**src/rtl/demux_xy_to_chan_pkg.sv**
```systemverilog
// Shared lightclick payload types and route-select encoding.
package lightclick_types_pkg;
  typedef struct packed { logic x; } X;
  typedef union packed { logic x; X y; } Y;
  typedef union packed { logic x; X y; } IJ;

  typedef logic [1:0] sel_t;
  localparam sel_t SEL_NONE = 2'b00;
  localparam sel_t SEL_CH1  = 2'b01;
  localparam sel_t SEL_CH2  = 2'b10;
  localparam sel_t SEL_BOTH = 2'b11;

  // Bit 0 of the select steers to chan1, bit 1 to chan2.
  function automatic logic sel_ch1(sel_t s);
    return s[0];
  endfunction

  function automatic logic sel_ch2(sel_t s);
    return s[1];
  endfunction
endpackage

```
**src/rtl/demux_xy_to_chan_if.sv**
```systemverilog
// Producer/consumer bundle of the xy -> chan1/chan2 demux.
interface demux_xy_to_chan_if
  import lightclick_types_pkg::*;
#(
  parameter int CNT_W = 4
) ();
  sel_t             ctrl;
  logic             xy_valid;
  IJ                xy;
  logic             xy_ready;
  logic             chan1_valid;
  Y                 chan1;
  logic             chan1_ready;
  logic             chan2_valid;
  Y                 chan2;
  logic             chan2_ready;
  logic             err;
  logic [CNT_W-1:0] drop_count;

  // Environment side: producer plus both consumers.
  modport master (
    output ctrl, xy_valid, xy, chan1_ready, chan2_ready,
    input  xy_ready, chan1_valid, chan1, chan2_valid, chan2, err, drop_count
  );

  // Block side.
  modport slave (
    input  ctrl, xy_valid, xy, chan1_ready, chan2_ready,
    output xy_ready, chan1_valid, chan1, chan2_valid, chan2, err, drop_count
  );
endinterface

```
**src/rtl/demux_xy_to_chan_fifo.sv**
```systemverilog
// Small per-channel FIFO; head is presented combinationally from storage.
module demux_fifo
  import lightclick_types_pkg::*;
#(
  parameter int DEPTH = 2
) (
  input  logic c,
  input  logic rst,
  input  logic push,
  input  Y     din,
  output logic full,
  input  logic pop,
  output Y     dout,
  output logic valid
);
  localparam int AW = $clog2(DEPTH);

  Y              mem_q [DEPTH];
  logic [AW-1:0] wr_q, rd_q;
  logic [AW:0]   cnt_q;
  logic          do_push, do_pop;

  assign full    = (cnt_q == (AW+1)'(DEPTH));
  assign valid   = (cnt_q != '0);
  assign do_push = push && !full;
  assign do_pop  = pop && valid;
  // Writes never land on rd_q while non-empty, so the head only moves on pop
  // or on a push into an empty queue.
  assign dout    = mem_q[rd_q];

  // Storage, pointers (wrap mod DEPTH) and occupancy; reset discards all.
  always_ff @(posedge c or posedge rst) begin
    if (rst) begin
      for (int i = 0; i < DEPTH; i++) mem_q[i] <= '0;
      wr_q  <= '0;
      rd_q  <= '0;
      cnt_q <= '0;
    end else begin
      if (do_push) begin
        mem_q[wr_q] <= din;
        wr_q        <= wr_q + 1'b1;
      end
      if (do_pop) rd_q <= rd_q + 1'b1;
      case ({do_push, do_pop})
        2'b10:   cnt_q <= cnt_q + 1'b1;
        2'b01:   cnt_q <= cnt_q - 1'b1;
        default: cnt_q <= cnt_q;
      endcase
    end
  end
endmodule

```
**src/rtl/demux_xy_to_chan.sv**
```systemverilog
// Steers xy beats to chan1, chan2 or both; drops and counts illegal selects.
module demux_xy_to_chan
  import lightclick_types_pkg::*;
#(
  parameter int DEPTH = 2,
  parameter int CNT_W = 4
) (
  input logic              c,
  input logic              rst,
  demux_xy_to_chan_if.slave bus
);
  logic             full1, full2;
  logic             xy_ready_d;
  logic             fire, push1, push2, illegal;
  logic             err_q, err_d;
  logic [CNT_W-1:0] drop_q, drop_d;
  Y                 din;

  // Accept depends only on the select and current occupancy; a broadcast
  // waits until both queues have room so it is never split.
  always_comb begin
    xy_ready_d = 1'b1;
    case (bus.ctrl)
      SEL_CH1:  xy_ready_d = !full1;
      SEL_CH2:  xy_ready_d = !full2;
      SEL_BOTH: xy_ready_d = !full1 && !full2;
      default:  xy_ready_d = 1'b1;
    endcase
  end

  assign bus.xy_ready = xy_ready_d;
  assign fire         = bus.xy_valid && xy_ready_d;
  assign push1        = fire && sel_ch1(bus.ctrl);
  assign push2        = fire && sel_ch2(bus.ctrl);
  assign illegal      = fire && (bus.ctrl == SEL_NONE);
  assign din          = Y'(bus.xy);

  // Next error pulse and saturating drop count.
  always_comb begin
    err_d  = illegal;
    drop_d = drop_q;
    if (illegal && (drop_q != '1)) drop_d = drop_q + 1'b1;
  end

  // Error/drop registers.
  always_ff @(posedge c or posedge rst) begin
    if (rst) begin
      err_q  <= 1'b0;
      drop_q <= '0;
    end else begin
      err_q  <= err_d;
      drop_q <= drop_d;
    end
  end

  assign bus.err        = err_q;
  assign bus.drop_count = drop_q;

  demux_fifo #(.DEPTH(DEPTH)) u_fifo1 (
    .c(c), .rst(rst), .push(push1), .din(din), .full(full1),
    .pop(bus.chan1_ready), .dout(bus.chan1), .valid(bus.chan1_valid)
  );

  demux_fifo #(.DEPTH(DEPTH)) u_fifo2 (
    .c(c), .rst(rst), .push(push2), .din(din), .full(full2),
    .pop(bus.chan2_ready), .dout(bus.chan2), .valid(bus.chan2_valid)
  );
endmodule
```
**src/flat_wrapper.sv**
```systemverilog
// flat-port wrapper written by rule: the top's interface ports become plain ports
module demux_xy_to_chan_flat import lightclick_types_pkg::*;
#(
  parameter int DEPTH = 2,
  parameter int CNT_W = 4
)
  (c, rst, bus_ctrl, bus_xy_valid, bus_xy, bus_chan1_ready, bus_chan2_ready, bus_xy_ready, bus_chan1_valid, bus_chan1, bus_chan2_valid, bus_chan2, bus_err, bus_drop_count);
  demux_xy_to_chan_if #(.CNT_W(CNT_W)) bus_i ();
  input logic c;
  input logic rst;
  input wire logic [$bits(bus_i.ctrl)-1:0] bus_ctrl;
  input wire logic [$bits(bus_i.xy_valid)-1:0] bus_xy_valid;
  input wire logic [$bits(bus_i.xy)-1:0] bus_xy;
  input wire logic [$bits(bus_i.chan1_ready)-1:0] bus_chan1_ready;
  input wire logic [$bits(bus_i.chan2_ready)-1:0] bus_chan2_ready;
  output wire logic [$bits(bus_i.xy_ready)-1:0] bus_xy_ready;
  output wire logic [$bits(bus_i.chan1_valid)-1:0] bus_chan1_valid;
  output wire logic [$bits(bus_i.chan1)-1:0] bus_chan1;
  output wire logic [$bits(bus_i.chan2_valid)-1:0] bus_chan2_valid;
  output wire logic [$bits(bus_i.chan2)-1:0] bus_chan2;
  output wire logic [$bits(bus_i.err)-1:0] bus_err;
  output wire logic [$bits(bus_i.drop_count)-1:0] bus_drop_count;
  assign bus_i.ctrl = bus_ctrl;
  assign bus_i.xy_valid = bus_xy_valid;
  assign bus_i.xy = bus_xy;
  assign bus_i.chan1_ready = bus_chan1_ready;
  assign bus_i.chan2_ready = bus_chan2_ready;
  assign bus_xy_ready = bus_i.xy_ready;
  assign bus_chan1_valid = bus_i.chan1_valid;
  assign bus_chan1 = bus_i.chan1;
  assign bus_chan2_valid = bus_i.chan2_valid;
  assign bus_chan2 = bus_i.chan2;
  assign bus_err = bus_i.err;
  assign bus_drop_count = bus_i.drop_count;
  demux_xy_to_chan #(.DEPTH(DEPTH), .CNT_W(CNT_W)) u_core (.c(c), .rst(rst), .bus(bus_i));
endmodule
```
**config.mk**
```make
export PLATFORM = ihp-sg13g2
export DESIGN_NAME = demux_xy_to_chan_flat
export DESIGN_NICKNAME = d
export VERILOG_FILES = /design/src/rtl/demux_xy_to_chan_pkg.sv /design/src/rtl/demux_xy_to_chan_if.sv /design/src/rtl/demux_xy_to_chan_fifo.sv /design/src/rtl/demux_xy_to_chan.sv /design/src/flat_wrapper.sv
export SDC_FILE = /design/constraint.sdc
export NUM_CORES = 1
export LEC_CHECK = 0
export ABC_AREA = 1
export BUFFER_PORTS_ARGS = -buffer_cell sg13g2_buf_2
export CORE_MARGIN = 20
export CORE_UTILIZATION = 29
export DETAILED_ROUTE_END_ITERATION = 10
export SLEW_MARGIN = 0
export SYNTH_ARGS = -nofsm -noshare
export SYNTH_HDL_FRONTEND = slang
export SYNTH_HIERARCHICAL = 1
export SYNTH_SLANG_ARGS = --single-unit
```
**constraint.sdc**
```tcl
create_clock -name c -period 1.92 [get_ports c]
set_clock_uncertainty 0.2 [all_clocks]
set_input_delay 0.096 -clock c [delete_from_list [all_inputs] [get_ports c]]
set_output_delay 0.096 -clock c [all_outputs]
set_load 0.03 [all_outputs]
```
==> results.toml, run 1 <==
[run_status]
status = "finished clean"

[global_routing]
grt_pass1_wl_um = 4460
grt_max_degree = 7
grt_use_total_pct = 3.35
gr-total-overflow = 0
grt_pass1_vias = 735
antenna_found_initial = 0

[logic_synthesis]
postSynthAreaPerCell_sq_um = 15.1
synth_top_area_cell = "dfrbpq_1"
yosys-top-cells-area = "dfrbpq_1 (52%), nand2_1 (14%), nand3_1 (6.8%), nand2_2 (4.7%), inv_1 (4.4%)"
yosysMostFrequentCell = "nand2_1"
synth.distinct_cells = 16
ys_warn_count = 6
ys_seq_area_share_pct = 51.9
synthesis.nets = 114
synthTopCellsByCount = "nand2_1 (31), dfrbpq_1 (17), inv_1 (13)"
synth-main-ff-cell = "dfrbpq_1"
synthCells = 106
ys_seq_elements = 17
syn-cell-area_sq_mm = 0.00161
yosys.area.top_type_share_pct = 51.9

[sta]
drv_fanout = 0
hold_violations = 0
drv_slew = 0
period_share_pct = 78.3
rsz0062_at_grt = "false"
max_slew_margin_pct = 90.1
setup_viol = 0
fin_ws_ps = 416
tightest_slew_ps = 249
fin_setup_tns_ps = 0
min_period_ps = 1500
fmax_mhz = 665

[cts]
clock-sinks = 17
clockRootBuffer = "buf_4"
clk_latency_ps = 190
clk_pin_slew_ps = 40
cts_buffers = 5
clk_path_buf_depth = 2
cts_tree = "done"
htreeDepth = 2

[critical_path]
r2r_slack_ps = 420
worstPathArrival_ps = 1350
cpMaxStageDelayCell = "nor2b_1"
startpoint_type = "flip-flop"
crit_buf_inv = 2
cp-end-kind = "flip-flop"
crit_chain = "inv_4 -> nand2_2 -> inv_1 -> nand2_2 -> nand3_1 -> nor2b_1 -> nand3_1 -> o21ai_1"
required_ps = 1770
crit_family = "simple AND/OR/NAND/NOR gates"
critical_path_class = "reg2reg"
cpPeakStageDelay_ps = 250
path_max_fanout = 6

[final_layout]
antenna_cells = 0
layout.nets = 144
drive_gt1_share_pct = 23.4
synthToLayoutAreaGrowth_pct = 21.2

[floorplanning]
nWellTaps = 0
core_sq_mm = 0.00503
std_cell_rows = 18
start_util_pct = 31.9
dieArea_sq_mm = 0.0131
io_pins = 18
dieWidth_um = 114
die_h_um = 114

[detailed_routing]
drtPass1Iterations = 4
dr.max_layer_used = "Metal4"
routed_wl_um = 2870
drc_errors = 0
wl_metal3_um = 1240
wl_metal2_um = 1600
drtAntennaViolNets = 0
routed_via_density = 5.48
dr_wl_metal4_um = 22
vias = 751
wl_per_cell_um = 20.9
drtIter0Drc = 24

[hold_path]
min_path_type = "in2async"

[pwr]
netSwitchingFraction_pct = 27.7
irDropWorstVdd_mv = 12.3
power.density_mw_per_mm2 = 637
p_leak_uw = 0.199
p_int_uw = 896
p_clk_share_pct = 15.4
combPwrFrac_pct = 26.5
pwr-share-seq_pct = 58.1
p_sw_uw = 344

[place]
dpl_worst_slack_ps = 497
portBuffers = 17
hpwl_um = 2190
place_congestion = 0.507

[job]
cap_violations = 0
registers in the layout, indices dropped and copies added (netlist names):
name,cells
u_core/u_fifo2/mem_q,2
u_core/bus.drop_count,4
u_core/u_fifo2/rd_q,1
u_core/u_fifo1/cnt_q,2
u_core/u_fifo1/mem_q,2
u_core/u_fifo1/wr_q,1
u_core/u_fifo2/cnt_q,2
u_core/u_fifo2/wr_q,1
u_core/bus.err,1
u_core/u_fifo1/rd_q,1
per-layer routing:
layer	vias to the layer above	global-route usage, %
Metal1	411	-
Metal2	330	8.70
Metal3	10	5.15
Metal4	0	0
Metal5	-	0
final timing paths:
check	from	endpoint	depth (start not counted)
max	u_core/u_fifo2/cnt_q[0]	u_core/u_fifo1/cnt_q[1]	8
min	rst	u_core/bus.drop_count[0]	2
max reg2reg	u_core/u_fifo2/cnt_q[0]	u_core/u_fifo1/cnt_q[1]	8
min reg2reg	u_core/u_fifo2/mem_q[0]	u_core/u_fifo2/mem_q[0]	2
max in group asynchronous	rst	u_core/u_fifo2/mem_q[0]	2
min in group c	u_core/u_fifo2/mem_q[0]	u_core/u_fifo2/mem_q[0]	2
power groups by stage:
stage / registers, uW / clock network (uW) / logic [uW]
4_1_cts: 722 / 195 / 334
3_3_place_gp: 722 / 0 / 315
3_5_place_dp: 728 / 0 / 324
6_report: 720 / 192 / 328
5_1_grt: 734 / 209 / 362
2_1_floorplan: 743 / 0 / 197
worst register-to-register path, delay by kind of cell, from the launching register on:
family	cells	stage delay, ps
AND/OR/NAND/NOR	5	700
buffers and inverters	2	90
flip-flops	1	220
AO/OA/AOI/OAI	1	150
metrics by stage:
stage	utilization (%)	total power, uW	hold WS (ps)	instances	cell area, sq um
after global placement	35.0	1040	78.8	123	1760
after CTS	38.7	1250	29.5	137	1950
after floorplan	-	940	4.74	106	1610
after detailed placement	35.0	1050	81.5	123	1760
after global routing	38.7	1310	36.7	137	1950
final	38.7	1240	22.5	137	1950
layout by cell type, fill, tap and decap left out:
| cell | count |
|---|---|
| mux2_1 | 2 |
| nand2_2 | 7 |
| nand4_1 | 4 |
| xor2_1 | 1 |
| xnor2_1 | 3 |
| o21ai_1 | 2 |
| buf_2 | 17 |
| nor2b_2 | 1 |
| nand2_1 | 31 |
| a21oi_1 | 2 |
| dfrbpq_1 | 17 |
| nand3_1 | 12 |
| nor2_1 | 1 |
| buf_4 | 5 |
| inv_1 | 16 |
| inv_4 | 2 |
| a21o_1 | 1 |
| dlygate4sd3_1 | 6 |
| nor2b_1 | 7 |
cells by family after synthesis:
group,after synthesis,share of synthesized area [%]
and+or+nand+nor,63,33.4
buffers and inverters,15,5.76
muxes,2,2.26
xor gates and xnor gates,4,3.62
AOI/OAI and AO/OA,5,3.05
DFF,17,51.9
cell type report:
class	instances	area (sq um)
Fill cell	336	3080
Clock inverter	3	16.3
Clock buffer	5	72.6
Multi-Input combinational cell	74	680
Inverter	15	92.5
Timing Repair Buffer	23	252
Sequential cell	17	833
what timing repair did:
action                                  in CTS  in global routing
gates resized for setup                      0                  0
setup buffers                                0                  0
endpoints found under the hold margin       10                  0
endpoints found under the setup margin       0                  0
hold buffers                                 6                  0
Note: power is estimated with default switching activity, not from simulation.
==> run 2, diff against run 1 <==
==> constraint.sdc (replaced) <==
create_clock -name c -period 1.3 [get_ports c]
set_clock_uncertainty 0.2 [all_clocks]
set_input_delay 0.065 -clock c [delete_from_list [all_inputs] [get_ports c]]
set_output_delay 0.065 -clock c [all_outputs]
set_load 0.03 [all_outputs]
==> run 2 against run 1 <==
The run now ends with hold timing unresolved. Clock power grew 42%. Sequential cell count unchanged. Worst setup slack worse by 340 ps. Critical path type unchanged. Critical path depth up 2.
==> results.toml, run 2 (same netlist as run 1, synthesis figures left out) <==
[cts]
cts_buffers = 5
clk_latency_ps = 180
clk_path_buf_depth = 2
clockRootBuffer = "buf_4"
clock-sinks = 17
clk_pin_slew_ps = 40
htreeDepth = 2
cts_tree = "done"

[global_routing]
grt_max_degree = 7
antenna_found_initial = 0
gr-total-overflow = 0
grt_pass1_wl_um = 4620
grt_use_total_pct = 3.33
grt_pass1_vias = 810

[sta]
period_share_pct = 94.0
max_slew_margin_pct = 93.1
whs_ps = -2.57
min_period_ps = 1220
rsz0062_at_grt = "true"
tightest_slew_ps = 174
hold_violations = 1
drv_slew = 0
setup_viol = 0
drv_fanout = 0
fmax_mhz = 819

[job]
cap_violations = 0

[critical_path]
required_ps = 1170
worstPathArrival_ps = 1090
cp-end-kind = "flip-flop"
path_max_fanout = 4
startpoint_type = "flip-flop"
critical_path_class = "reg2reg"
crit_chain = "inv_4 -> nand2_2 -> inv_2 -> nand2_2 -> nand3_1 -> nor2b_2 -> buf_2 -> nand3_1 -> nand2_1 -> nand2_1"
cpMaxStageDelayCell = "dfrbpq_2"
cpPeakStageDelay_ps = 200

[detailed_routing]
drtAntennaViolNets = 0
wl_per_cell_um = 19.2
routed_via_density = 5.22
drtPass1Iterations = 4
vias = 778
routed_wl_um = 2850
drtIter0Drc = 68
drc_errors = 0

[pwr]
power.density_mw_per_mm2 = 901
irDropWorstVdd_mv = 7.45
total_power_uw = 1850
p_leak_uw = 0.195

[final_layout]
largest_register_ffs = 4
synthToLayoutAreaGrowth_pct = 27.9
layout.nets = 156
layout_common_cells = "nand2_1 (31), buf_2 (19), inv_1 (14), dfrbpq_1 (14), nand3_1 (12)"
nFillCells = 324
stdcell_area_sq_mm = 0.00205
post-route-util_pct = 40.8
antenna_cells = 0
drive_gt1_share_pct = 27.5
layout_commonest_cell = "nand2_1"

[place]
placed_area_sq_mm = 0.00183
hpwl_um = 2220
place_congestion = 0.512
portBuffers = 17

[floorplanning]
core_sq_mm = 0.00503
dieWidth_um = 114
start_util_pct = 31.9
nWellTaps = 0
io_pins = 18
std_cell_rows = 18
dieArea_sq_mm = 0.0131
die_h_um = 114

[run_status]
status = "complete, but fails checks"
violations = "hold timing"

[hold_path]
min_path_type = "in2async"
run 2: timing repair:
action                                  CTS  global route
pin swaps                                 0             4
endpoints found under the setup margin    1             9
hold buffers                              6             0
setup buffers                             0             2
endpoints found under the hold margin    11             0
gates resized for setup                   0             8
run 2: final cells by class:
class / count / area [sq um] / area share [%]
clock buffer: 5 / 72.6 / 3.53
clock inverter: 3 / 16.3 / 0.795
inverter: 15 / 96.2 / 4.68
multi-input combinational: 74 / 688 / 33.5
sequential: 17 / 838 / 40.8
timing repair buffer: 35 / 343 / 16.7
run 2: path summary, 6_finish.rpt:
check	from	end	slack [ps]	cells past startpoint
worst max register to register	u_core/u_fifo1/cnt_q[0]	u_core/u_fifo1/mem_q[1]	80	10
min in group c	bus_ctrl[1]	u_core/u_fifo2/wr_q	0	4
worst max-delay path	u_core/u_fifo1/cnt_q[0]	u_core/u_fifo1/mem_q[1]	80	10
max in group asynchronous	rst	u_core/u_fifo2/cnt_q[1]	840	2
worst min register to register	u_core/u_fifo2/mem_q[0]	u_core/u_fifo2/mem_q[0]	90	2
worst min-delay path	rst	u_core/bus.drop_count[0]	-3	2
run 2: per-stage QoR:
stage | setup slack, ps | instances | TNS, ps
after floorplan | 37.0 | 106 | 0
after global placement | 69.9 | 133 | 0
after detailed placement | 4.59 | 133 | 0
after CTS | -2.16 | 147 | -2.16
after global routing | -2.14 | 149 | -2.14
final | 78.4 | 149 | 0
run 2: critical path, delay by kind of cell, from the launching register on:
kind	cells	cell delay, ps
flip-flops	1	200
buffers and inverters	3	170
AND/OR/NAND/NOR	7	530
run 2: power breakdown:
group | switching [uW] | internal [uW]
registers | 95.6 | 971
clock network | 124 | 148
logic | 285 | 227
run 2: per-layer routing:
metal,wire (um),track usage (%),vias up
Metal1,-,-,435
Metal2,1470,7.88,328
Metal3,1310,5.68,15
Metal4,80,0,0
Metal5,0,0,-
==> run 3, diff against run 2 <==
--- a/config.mk
+++ b/config.mk
@@ -10,7 +10,7 @@
 export CORE_MARGIN = 20
 export CORE_UTILIZATION = 29
 export DETAILED_ROUTE_END_ITERATION = 10
-export SLEW_MARGIN = 0
+export SLEW_MARGIN = 20
 export SYNTH_ARGS = -nofsm -noshare
 export SYNTH_HDL_FRONTEND = slang
 export SYNTH_HIERARCHICAL = 1
==> constraint.sdc (replaced) <==
create_clock -name c -period 1.1 [get_ports c]
set_clock_uncertainty 0.2 [all_clocks]
set_input_delay 0.055 -clock c [delete_from_list [all_inputs] [get_ports c]]
set_output_delay 0.055 -clock c [all_outputs]
set_load 0.03 [all_outputs]
==> run 3 against run 2 <==
The run ends with hold timing, setup timing unresolved. Worst setup slack worse by 180 ps. Die area unchanged. Register-to-register slack worse by 180 ps. Core utilization rose by 1.7 points. Critical path depth unchanged. Sequential share of layout area decreased by 1.7 points. Hold slack lost 3.2 ps. Combinational power grew 28%. Sequential cell count is the same. Power is 20% higher. Critical endpoint is now u_core/bus.drop_count[3].
==> results.toml, run 3 (same netlist as run 1, synthesis figures left out) <==
[run_status]
status = "complete, but fails checks"
violations = "hold timing, setup timing"

[pwr]
p_leak_uw = 0.189
power.density_mw_per_mm2 = 1040
p_int_uw = 1610
p_clk_share_pct = 14.4
irDropWorstVdd_mv = 6.50
netSwitchingFraction_pct = 27.6
p_sw_uw = 614
pwr-share-seq_pct = 56.3
combPwrFrac_pct = 29.3
total_power_uw = 2230

[detailed_routing]
drtIter0Drc = 29
drc_errors = 0
routed_via_density = 5.14
drtAntennaViolNets = 0
vias = 817
routed_wl_um = 3010
wl_per_cell_um = 18.9
drtPass1Iterations = 4

[sta]
min_period_ps = 1200
drv_slew = 0
fin_ws_ps = -100
hold_violations = 5
tightest_slew_ps = 179
period_share_pct = 109
rsz0062_at_grt = "true"
fmax_mhz = 833
max_slew_margin_pct = 92.9
setup_viol = 14
drv_fanout = 0
whs_ps = -5.81

[critical_path]
startpoint_type = "flip-flop"
reg2reg_from = "u_core/u_fifo1/cnt_q[0]"
path_max_fanout = 6
r2r_slack_ps = -100
critPathLaunch = "u_core/u_fifo1/cnt_q[0]"
cp-end-kind = "flip-flop"
r2r_end = "u_core/bus.drop_count[3]"
worstPathArrival_ps = 1070
ff2ff_path_depth = 10
critical_path_class = "reg2reg"
required_ps = 970

[final_layout]
layout_commonest_cell = "nand2_1"
nFillCells = 324
layout.nets = 166
synthToLayoutAreaGrowth_pct = 33.3
antenna_cells = 0
layout_common_cells = "nand2_1 (28), buf_2 (19), buf_1 (19)"
largest_register_ffs = 4
drive_gt1_share_pct = 28.3
finalNonFillerCells = 159
post-route-util_pct = 42.6

[cts]
cts_buffers = 5
clk_latency_ps = 190
clock-sinks = 17
clockRootBuffer = "buf_4"
cts_tree = "done"
htreeDepth = 2
clk_pin_slew_ps = 40
clk_path_buf_depth = 2

[floorplanning]
die_h_um = 114
start_util_pct = 31.9
core_sq_mm = 0.00503
nWellTaps = 0
dieWidth_um = 114
std_cell_rows = 18
io_pins = 18
dieArea_sq_mm = 0.0131

[place]
portBuffers = 17
dp_cells = 137
place_congestion = 0.494
hpwl_um = 2220

[job]
cap_violations = 0

[global_routing]
top_usage_layer = "Metal2"
use_metal3_pct = 5.74
antenna_found_initial = 0
grt_max_degree = 7
gr-total-overflow = 0
grt_use_metal2_pct = 9.00
metal4_usage_pct = 0
grt_use_total_pct = 3.59
grt_pass1_vias = 844
grt_pass1_wl_um = 4940

[hold_path]
min_path_type = "in2async"
[run 3: cell count changes in the layout (fill, tap and decap cells not counted), moves of 2 or more]
cell | before | now
buf_1 | 10 | 19
buf_4 | 5 | 7
nand2_2 | 7 | 10
nand2_1 | 31 | 28
[run 3: worst max path at each step]
stage	to	slack [ps]	depth (start not counted)
after floorplan	u_core/u_fifo1/cnt_q[1]	-70	8
after global placement	u_core/u_fifo1/cnt_q[1]	-80	8
after detailed placement	u_core/u_fifo1/cnt_q[1]	-100	8
after CTS	u_core/bus.drop_count[1]	-110	10
after global routing	u_core/bus.drop_count[0]	-200	11
final	u_core/bus.drop_count[3]	-100	10
[run 3: cell type report]
| cell class | count | area, sq um | area share [%] |
|---|---|---|---|
| multi-input combinational | 74 | 699 | 32.6 |
| clock inverter | 3 | 16.3 | 0.763 |
| sequential | 17 | 836 | 39.1 |
| inverter | 15 | 96.2 | 4.49 |
| timing repair buffer | 45 | 421 | 19.7 |
| clock buffer | 5 | 72.6 | 3.39 |
[run 3: worst max-delay path, stage by stage (launching register included)]
cell and delay, ps:
dfrbpq_2 200, inv_4 30, nand2_2 30, inv_2 30, nand2_2 30, nand3_1 80
buf_4 100, buf_1 70, nor2b_2 110, buf_1 100, a21o_1 90
[run 3: what timing repair did]
item                       CTS  global route
hold endpoints to repair    12             0
resized for setup            1             5
hold buffers                 5             0
setup endpoints to repair   14            16
setup buffers                8             2
pin swaps                    4             1
[run 3: stage by stage]
| step | hold slack, ps | TNS, ps | worst slack, ps | area (sq um) |
|---|---|---|---|---|
| global route | 15.4 | -2330 | -197 | 2140 |
| finish | -5.81 | -1090 | -100 | 2140 |
| CTS | -1.11 | -1090 | -106 | 2100 |
| floorplan | -36.3 | -342 | -72.2 | 1620 |
| global placement | 69.4 | -442 | -78.4 | 1880 |
| detailed placement | 67.9 | -816 | -98.7 | 1880 |
[run 3: metal layers]
layer   routed length [um]  part of all wire (%)  vias up
Metal1                   -                     -      453
Metal3                1320                    44        7
Metal4                  50                   1.7        0
Metal5                   0                     0        -
Metal2                1640                    55      357
[run 3: power by group through the flow]
stage,logic [uW],clock network (uW),registers [uW]
floorplan,349,0,1300
global placement,601,0,1250
detailed placement,614,0,1260
CTS,645,334,1250
global route,723,366,1270
finish,653,322,1250
